--- config.mk ---
export PLATFORM = ihp-sg13g2
export DESIGN_NAME = residual_error_monitor_flat
export DESIGN_NICKNAME = d
export VERILOG_FILES = /design/src/rtl/residual_error_monitor_if.sv /design/src/rtl/residual_error_monitor.sv /design/src/flat_wrapper.sv
export SDC_FILE = /design/constraint.sdc
export NUM_CORES = 2
export LEC_CHECK = 0
export ABC_AREA = 1
export BUFFER_PORTS_ARGS = -buffer_cell sg13g2_buf_2
export CELL_PAD_IN_SITES_DETAIL_PLACEMENT = 0
export CELL_PAD_IN_SITES_GLOBAL_PLACEMENT = 2
export CORE_ASPECT_RATIO = 0.9
export CORE_MARGIN = 24
export CORE_UTILIZATION = 40
export CTS_CLUSTER_SIZE = 7
export DETAILED_ROUTE_END_ITERATION = 7
export PLACE_DENSITY_LB_ADDON = 0.1
export SKIP_LAST_GASP = 1
export SLEW_MARGIN = 25
export SYNTH_ARGS = -nofsm -noshare
export SYNTH_HDL_FRONTEND = slang
export SYNTH_SLANG_ARGS = --single-unit
--- constraint.sdc ---
create_clock -name clk -period 55.7 [get_ports clk]
set_input_delay 8.355 -clock clk [delete_from_list [all_inputs] [get_ports clk]]
set_output_delay 8.355 -clock clk [all_outputs]
set_load 0.02 [all_outputs]
--- src/rtl/residual_error_monitor_if.sv ---
// Sample stream and snapshot read bus for residual_error_monitor.
// est_bits lanes are two's complement; rd_residual lanes are one bit wider.
interface residual_error_monitor_if #(
  parameter int numChannels = 16,
  parameter int estBitwidth = 10,
  parameter int snapDepth   = 8
);
  localparam int addrWidth = (snapDepth > 1) ? $clog2(snapDepth) : 1;

  logic [numChannels-1:0][estBitwidth-1:0] est_bits;
  logic [numChannels-1:0]                  slcd_bits;
  logic                                    valid_in;
  logic                                    rd_en;
  logic [addrWidth-1:0]                    rd_addr;
  logic                                    rd_valid;
  logic [numChannels-1:0][estBitwidth:0]   rd_residual;
  logic [numChannels-1:0]                  rd_bits;

  modport master (
    output est_bits, slcd_bits, valid_in, rd_en, rd_addr,
    input  rd_valid, rd_residual, rd_bits
  );

  modport slave (
    input  est_bits, slcd_bits, valid_in, rd_en, rd_addr,
    output rd_valid, rd_residual, rd_bits
  );
endinterface

--- src/rtl/residual_error_monitor.sv ---
// Per-lane slicer residual monitor: counts lanes whose residual exceeds a
// threshold and captures a triggered snapshot of residual words for readback.
module residual_error_monitor #(
  parameter int numChannels = 16,
  parameter int estBitwidth = 10,
  parameter int snapDepth   = 8
) (
  input  logic                          clk,
  input  logic                          rst,
  residual_error_monitor_if.slave       bus,
  input  logic signed [estBitwidth-1:0] bit_level,
  input  logic [estBitwidth-1:0]        err_thresh,
  input  logic                          arm,
  input  logic                          clear_count,
  output logic [31:0]                   err_count,
  output logic [1:0]                    state,
  output logic [((numChannels > 1) ? $clog2(numChannels) : 1)-1:0] trig_lane
);
  localparam int resWidth  = estBitwidth + 1;
  localparam int laneWidth = (numChannels > 1) ? $clog2(numChannels) : 1;
  localparam int addrWidth = (snapDepth > 1) ? $clog2(snapDepth) : 1;
  localparam int memDepth  = 1 << addrWidth;
  localparam int cntWidth  = $clog2(numChannels + 1);
  localparam logic [addrWidth-1:0] lastAddr = addrWidth'(snapDepth - 1);

  typedef enum logic [1:0] {
    IDLE    = 2'd0,
    ARMED   = 2'd1,
    CAPTURE = 2'd2,
    DONE    = 2'd3
  } fsm_t;

  fsm_t fsm;

  logic [resWidth-1:0]                    level_ext;
  logic [resWidth-1:0]                    neg_level;
  logic [numChannels-1:0][resWidth-1:0]   residual;
  logic [numChannels-1:0][resWidth-1:0]   magnitude;
  logic [numChannels-1:0]                 flags;

  logic [numChannels-1:0][resWidth-1:0]   s1_residual;
  logic [numChannels-1:0]                 s1_bits;
  logic [numChannels-1:0]                 s1_flags;
  logic                                   s1_valid;

  logic [cntWidth-1:0]                    flag_count;
  logic [32:0]                            count_sum;
  logic [laneWidth-1:0]                   first_lane;
  logic [addrWidth-1:0]                   wr_ptr;

  logic [numChannels-1:0][resWidth-1:0]   snap_res  [memDepth];
  logic [numChannels-1:0]                 snap_bits [memDepth];

  // One extra bit keeps est - (-level) and |min| exact without saturation.
  always_comb begin
    level_ext = {bit_level[estBitwidth-1], bit_level};
    neg_level = -level_ext;
    residual  = '0;
    magnitude = '0;
    flags     = '0;
    for (int i = 0; i < numChannels; i++) begin
      residual[i]  = {bus.est_bits[i][estBitwidth-1], bus.est_bits[i]}
                     - (bus.slcd_bits[i] ? level_ext : neg_level);
      magnitude[i] = residual[i][resWidth-1] ? -residual[i] : residual[i];
      flags[i]     = magnitude[i] > {1'b0, err_thresh};
    end
  end

  always_ff @(posedge clk or posedge rst) begin
    if (rst) begin
      s1_residual <= '0;
      s1_bits     <= '0;
      s1_flags    <= '0;
      s1_valid    <= 1'b0;
    end else begin
      s1_residual <= residual;
      s1_bits     <= bus.slcd_bits;
      s1_flags    <= flags;
      s1_valid    <= bus.valid_in;
    end
  end

  always_comb begin
    flag_count = '0;
    first_lane = '0;
    for (int i = 0; i < numChannels; i++) begin
      flag_count = flag_count + cntWidth'(s1_flags[i]);
    end
    for (int i = numChannels - 1; i >= 0; i--) begin
      if (s1_flags[i]) first_lane = laneWidth'(i);
    end
    count_sum = {1'b0, err_count} + 33'(flag_count);
  end

  always_ff @(posedge clk or posedge rst) begin
    if (rst) begin
      err_count <= '0;
    end else if (clear_count) begin
      err_count <= '0;
    end else if (s1_valid) begin
      err_count <= count_sum[32] ? '1 : count_sum[31:0];
    end
  end

  // Trigger word lands in entry 0; later valid words fill the rest in order.
  always_ff @(posedge clk or posedge rst) begin
    if (rst) begin
      fsm       <= IDLE;
      trig_lane <= '0;
      wr_ptr    <= '0;
      for (int k = 0; k < memDepth; k++) begin
        snap_res[k]  <= '0;
        snap_bits[k] <= '0;
      end
    end else begin
      case (fsm)
        IDLE: begin
          if (arm) fsm <= ARMED;
        end
        ARMED: begin
          if (s1_valid && (|s1_flags)) begin
            snap_res[0]  <= s1_residual;
            snap_bits[0] <= s1_bits;
            trig_lane    <= first_lane;
            wr_ptr       <= addrWidth'(1);
            fsm          <= (snapDepth == 1) ? DONE : CAPTURE;
          end
        end
        CAPTURE: begin
          if (s1_valid) begin
            snap_res[wr_ptr]  <= s1_residual;
            snap_bits[wr_ptr] <= s1_bits;
            wr_ptr            <= addrWidth'(wr_ptr + 1'b1);
            if (wr_ptr == lastAddr) fsm <= DONE;
          end
        end
        DONE: begin
          if (arm) fsm <= ARMED;
        end
        default: fsm <= IDLE;
      endcase
    end
  end

  assign state = fsm;

  always_ff @(posedge clk or posedge rst) begin
    if (rst) begin
      bus.rd_valid    <= 1'b0;
      bus.rd_residual <= '0;
      bus.rd_bits     <= '0;
    end else begin
      bus.rd_valid <= bus.rd_en;
      if (bus.rd_en) begin
        bus.rd_residual <= snap_res[bus.rd_addr];
        bus.rd_bits     <= snap_bits[bus.rd_addr];
      end
    end
  end
endmodule
--- src/flat_wrapper.sv ---
// flat-port wrapper written by rule: the top's interface ports become plain ports
module residual_error_monitor_flat 
#(
  parameter int numChannels = 16,
  parameter int estBitwidth = 10,
  parameter int snapDepth   = 8
)
  (clk, rst, bit_level, err_thresh, arm, clear_count, err_count, state, trig_lane, bus_est_bits, bus_slcd_bits, bus_valid_in, bus_rd_en, bus_rd_addr, bus_rd_valid, bus_rd_residual, bus_rd_bits);
  residual_error_monitor_if #(.numChannels(numChannels), .estBitwidth(estBitwidth), .snapDepth(snapDepth)) bus_i ();
  input  logic clk;
  input  logic rst;
  input  logic signed [estBitwidth-1:0] bit_level;
  input  logic [estBitwidth-1:0] err_thresh;
  input  logic arm;
  input  logic clear_count;
  output logic [31:0] err_count;
  output logic [1:0] state;
  output logic [((numChannels > 1) ? $clog2(numChannels) : 1)-1:0] trig_lane;
  input wire logic [$bits(bus_i.est_bits)-1:0] bus_est_bits;
  input wire logic [$bits(bus_i.slcd_bits)-1:0] bus_slcd_bits;
  input wire logic [$bits(bus_i.valid_in)-1:0] bus_valid_in;
  input wire logic [$bits(bus_i.rd_en)-1:0] bus_rd_en;
  input wire logic [$bits(bus_i.rd_addr)-1:0] bus_rd_addr;
  output wire logic [$bits(bus_i.rd_valid)-1:0] bus_rd_valid;
  output wire logic [$bits(bus_i.rd_residual)-1:0] bus_rd_residual;
  output wire logic [$bits(bus_i.rd_bits)-1:0] bus_rd_bits;
  assign bus_i.est_bits = bus_est_bits;
  assign bus_i.slcd_bits = bus_slcd_bits;
  assign bus_i.valid_in = bus_valid_in;
  assign bus_i.rd_en = bus_rd_en;
  assign bus_i.rd_addr = bus_rd_addr;
  assign bus_rd_valid = bus_i.rd_valid;
  assign bus_rd_residual = bus_i.rd_residual;
  assign bus_rd_bits = bus_i.rd_bits;
  residual_error_monitor #(.numChannels(numChannels), .estBitwidth(estBitwidth), .snapDepth(snapDepth)) u_core (.clk(clk), .rst(rst), .bus(bus_i), .bit_level(bit_level), .err_thresh(err_thresh), .arm(arm), .clear_count(clear_count), .err_count(err_count), .state(state), .trig_lane(trig_lane));
endmodule
After elaboration in Yosys (flattened, before gate mapping) --
Cells that the tools add are included.
Word-level totals: flip-flop bits (word level) 1979, input bits 205, word-level logic and storage cells 344
Cells by class: add/sub/neg operators 50, magnitude comparators 19, eq/ne operators 8, multiplexer cells 77, bitwise logic cells 2, reductions and logical operators 11
Operators with widths (count):
- 1408-bit bitwise mux | 1
- 1408-bit two-way mux | 1
- 176-bit two-way mux | 4
- 176-bit binary-select mux with 3-bit select | 1
- 176-bit demux with 3-bit select | 1
- 11-bit two-way mux | 32
- 176-bit one-hot mux with 2 select lines | 1
- 11-bit negation | 17
- 11-bit by 10-bit greater-than comparator with 1-bit output | 16
- 11-bit subtractor | 16
- 128-bit bitwise mux | 1
- 128-bit two-way mux | 1
- 32-bit two-way mux | 3
- 5-bit by 1-bit adder with 5-bit output | 14
- 16-bit two-way mux | 4
- 4-bit two-way mux | 16
- 16-bit binary-select mux with 3-bit select | 1
- 16-bit demux with 3-bit select | 1
- 32-bit by 5-bit adder with 33-bit output | 1
- 16-bit one-hot mux with 2 select lines | 1
- 16-bit OR reduction | 1
- 4-bit greater-or-equal comparator (second input constant) | 2
- 2-bit two-way mux | 4
- 2-bit by 1-bit != test with 1-bit output (second input constant) | 4
- 17 further kinds | 23

Depth between registers and ports, before layout --
depth in word-level cells 19, gate-level depth with buffers 48

Worst setup path before layout --
OpenSTA, ideal clock, no wires.
kind input port to flip-flop, from input bit_level[1], to register u_core.s1_flags[12], library setup time 0.129 ns, data arrival time 11.146 ns, required time 55.571 ns, slack 44.425 ns, cell stages on the path 35, path through buf_1 nor2_1 inv_1 nor2_1 inv_1 nor2_1 inv_1 nor2_1 inv_1 nor2_1 inv_1 nor2_1 inv_1 nor2_1 xnor2_1 buf_1 buf_2 nand2_1 o21ai_1 nand2_1 a21oi_1 nand2b_1 nand2_1 buf_1 inv_1 nand2_1 xnor2_1 a22oi_1 o21ai_1 nor3_1 a21oi_1 o21ai_1 nand3b_1 a21o_1 a22oi_1
RTL lines:
- start, declared | line flat_wrapper.sv:12 | input logic signed [estBitwidth-1:0] bit_level;
- end signal, assigned | line residual_error_monitor.sv:78 | s1_flags <= flags;
- end, declared | line residual_error_monitor.sv:43 | logic [numChannels-1:0] s1_flags;

Worst setup path after layout --
from input bit_level[1], to register u_core.s1_flags[6]
Between the ends: longest elaborated chain between the ends 6
RTL lines:
- 11-bit negation | line residual_error_monitor.sv:57 | neg_level = -level_ext;
- 11-bit two-way mux * | line residual_error_monitor.sv:63 | - (bus.slcd_bits[i] ? level_ext : neg_level);
- 11-bit subtractor * | line residual_error_monitor.sv:63
- 11-bit negation | line residual_error_monitor.sv:64 | magnitude[i] = residual[i][resWidth-1] ? -residual[i] : residual[i];
- 11-bit two-way mux * | line residual_error_monitor.sv:64
- 11-bit by 10-bit greater-than comparator with 1-bit output * | line residual_error_monitor.sv:65 | flags[i] = magnitude[i] > {1'b0, err_thresh};
- net u_core.flags[6] | line residual_error_monitor.sv:39 | logic [numChannels-1:0] flags;
The timed path passes the listed nets; every way through them passes the cells marked *. A chain may end at the register's enable or synchronous reset.

==> flow_summary.ini <==
[run_status]
run_status = finished, violations left
violations = max-fanout violations

[min_path]
min_path_cells = 2
min-delay-start = u_core.snap_res[300]
timing.hold.worst_endpoint = u_core.snap_res[300]
hold_path_class = reg2reg

[yosys]
postSynthCellCount = 12100
synth_mux_area_share_pct = 0
dominantRegCellSynth = dfrbpq_1
dominant_cell_type_by_area_after_synthesis = dfrbpq_1
ys_top_cells_by_area = dfrbpq_1 54%, o21ai_1 14%, nand2_1 7.7%, inv_1 4.6%, a21oi_1 4.5%
post_synth.cell_area_avg_um2 = 15.0
mappedNetlistNets = 12300
post_synth_xor_area_fraction_pct = 3.15
dominant_combinational_cell_family_by_area_after_synthesis = compound AO/OA/AOI/OAI gates
netlist-cell-type-count = 35
synth_seq_cells = 1979
synth-compound-area-share_pct = 19.3
netlist_area_um2 = 181000
synthesis.yosys.warnings = 1
yosys.area_share.simple_pct = 15.6
yosysSeqAreaShare_pct = 53.5
synth_top_cell_area_share_pct = 53.5

[clocking]
postCtsSetupRepairBufs = 0
clk_root_buffer_cell = buf_16
hold_buffers = 0
cts_tree = built
clkSinkCount = 1979
cts-resized-gates = 0
clock_tree.buffer_depth = 4
cts_inserted_buffers = 364
clk_latency_ns = 0.48
htree_levels = 6
clk_transition_reported_paths_ns = 0.03

[sta]
worst_slew_pin_slew_ns = 1.03
maxClockFrequency_mhz = 83.4
worst_slew_margin_rel_pct = 59.1
fin_setup_tns_ns = 0
finalSetupViolCount = 0
period_needed_ns = 11.99
timing_max_transition_violations_final = 0
period_utilisation_layout_pct = 21.5
finalHoldViolations = 0
fanout_violations = 1
rsz0062_at_grt = false
maximum_clock_skew_at_final_layout_ns = 0.0195

[power_and_ir_drop]
power.ir.vdd_worst_v = 0.00131
p_per_area_nw_per_um2 = 23.1
power.static_leakage_uw = 16.3

[floorplanning]
fp.dieArea_um2 = 520000
rows = 168
design.portCount = 436
floorplan.die.height_um = 686
start_util_pct = 40.2
tap-cell-count = 0
die_width_um = 757
core-area_um2 = 450000

[layout]
fillCellCount = 27100
area_growth_pct = 14.5
post-route-util_pct = 46.0
drive_above_1_share_pct = 6.52
fin_nets = 13700
number_of_standard_cells_in_the_final_layout_excluding_fillers = 13500

[setup_path]
highest_net_fanout_along_the_worst_path = 8
critical_path.reg2reg.startpoint = u_core.s1_flags[4]
critical_path.top_delay_family = compound AO/OA/AOI/OAI gates
rr_endpoint = u_core.err_count[1]
max_stage_delay_ns = 0.41
critPathLaunchType = input pin
ff2ff_path_depth = 32
path_common_cell = o21ai_1
cpMaxStageDelayCell = buf_1
cp.buffers_inverters = 5
critical_path_class = in2reg
critPathArrivalTime_ns = 12.30
worst-endpoint-required_ns = 56.01
r2r_setup_slack_ns = 50.63
critical_path_end_type = register

[placed_design]
gp_congestion = 0.529
place.port_buffers = 435
placed_cells = 13100
detailed_place_hpwl_um = 387000

[detailed_routing]
dr_wl_metal4_um = 14400
drc = 0
wirelength_metal2_um = 230000
initialDrtViolationCount = 4379
route.vias.total = 86500
detail_route.wl_per_cell_um = 36.0
dr_wl_metal3_um = 241000
topRoutingLayerUsed = Metal5
detail-route-antenna-nets = 0
wl_um = 486000
pre_repair_dr_iteration_count = 5
post_drt_via_cell_ratio = 6.40

[global_routing]
grt_pass1_wl_um = 699000
largest_net_degree_at_the_start_of_global_routing = 17
grtUsageTotal_pct = 11.6
grt.overflow.total = 0
first_global_vias = 88000
antenna_found_initial = 14

[job]
cap_violations = 0
## worst register-to-register path: cells and delay by family, from the launching register on
family,cells,stage delay [ns]
AND/OR/NAND/NOR,20,2.68
XOR/XNOR,6,0.95
buffers and inverters,3,0.59
AO/OA/AOI/OAI,3,0.30
flip-flops,1,0.39
## synth_stat cells (all sizes together) (15+ instances only)
library cell	n
inv	1542
buf	912
nand3	678
nand4	15
nand2b	179
nor3	18
and2	42
o21ai	2781
a221oi	16
xor2	140
nand2	1939
a21o	49
nand3b	200
xnor2	253
a21oi	899
nor2b	45
nor2	278
or2	51
dfrbpq	1979
a22oi	63
## registers in the layout, summed over array words and instances (netlist names)
| register | count |
|---|---|
| u_core.bus.rd_residual | 176 |
| u_core.bus.rd_bits | 16 |
| u_core.s1_bits | 16 |
| u_core.snap_res | 1408 |
| u_core.snap_bits | 128 |
| u_core.s1_valid | 1 |
| u_core.err_count | 32 |
| u_core.s1_flags | 16 |
| u_core.trig_lane | 4 |
| u_core.wr_ptr | 3 |
| u_core.bus.rd_valid | 1 |
| u_core.state | 2 |
| u_core.s1_residual | 176 |
## layout make-up
cell class / count / area (um^2) / area share (%)
diodes: 1 / 5.44 / 0.00263
flip-flops and latches: 1979 / 96900 / 46.8
inverters: 1542 / 8410 / 4.06
clock inverters: 1 / 7.26 / 0.00350
clock buffers: 401 / 18200 / 8.78
repair buffers: 1925 / 14800 / 7.12
multi-input cells: 7660 / 69000 / 33.3
## metal layers
layer	up-vias	global-route usage, %
Metal5	-	0.0269
Metal4	54	0.326
Metal3	1643	21.2
Metal2	41000	25.3
Metal1	43900	-
## report_power, final
| part | switching [uW] | total (uW) | internal (uW) |
|---|---|---|---|
| combinational | 511 | 782 | 270 |
| clock | 492 | 1550 | 1050 |
| sequential | 113 | 2460 | 2350 |
## kinds of logic after synthesis
| group | after synthesis |
|---|---|
| AND/OR/NAND/NOR | 3459 |
| flip-flops | 1979 |
| buffers and inverters | 2454 |
| AO/OA/AOI/OAI | 3808 |
| XOR/XNOR | 393 |
## layout by cell type, fill, tap and decap left out, types with 2 or more instances in the layout
master    instances
buf_1          1490
buf_16          401
nand4_1          15
or2_1            51
nor2_2            6
nand2_1        1926
o21ai_1        2781
inv_4             2
nand3_1         678
nor3_2            6
nand3b_1        200
a221oi_1         16
buf_2           435
and3_1            2
nand2b_1        178
a21o_1           49
xor2_1          140
nor4_1           11
a21oi_2          10
xnor2_1         253
nor2_1          272
inv_1          1537
nor2b_1          42
nor2b_2           3
dfrbpq_1       1979
inv_2             4
nor3_1           12
a22oi_1          63
and2_1           42
a21oi_1         889
nand2_2          13
## metrics by stage
step                      hold WS, ns  setup slack, ns  area, um^2  power, uW
after floorplan                 0.268            14.06      181000       3230
after global placement          0.277            43.36      189000       3240
after detailed placement        0.281            43.40      189000       3250
after CTS                       0.279            43.99      207000       4790
after global routing            0.295            43.57      207000       4960
final                           0.284            43.71      207000       4800
## worst max-delay path by stage
stage	cells after the start	slack, ns	endpoint	startpoint
global placement	37	43.36	u_core.s1_flags[3]	bit_level[1]
global route	32	43.57	u_core.s1_flags[6]	bit_level[1]
finish	32	43.71	u_core.s1_flags[6]	bit_level[1]
detailed placement	32	43.40	u_core.s1_flags[6]	bit_level[1]
CTS	32	43.99	u_core.s1_flags[6]	bit_level[1]
floorplan	1	14.06	u_core.bus.rd_bits[0]	rst
Note: power is estimated with default switching activity, not from simulation.
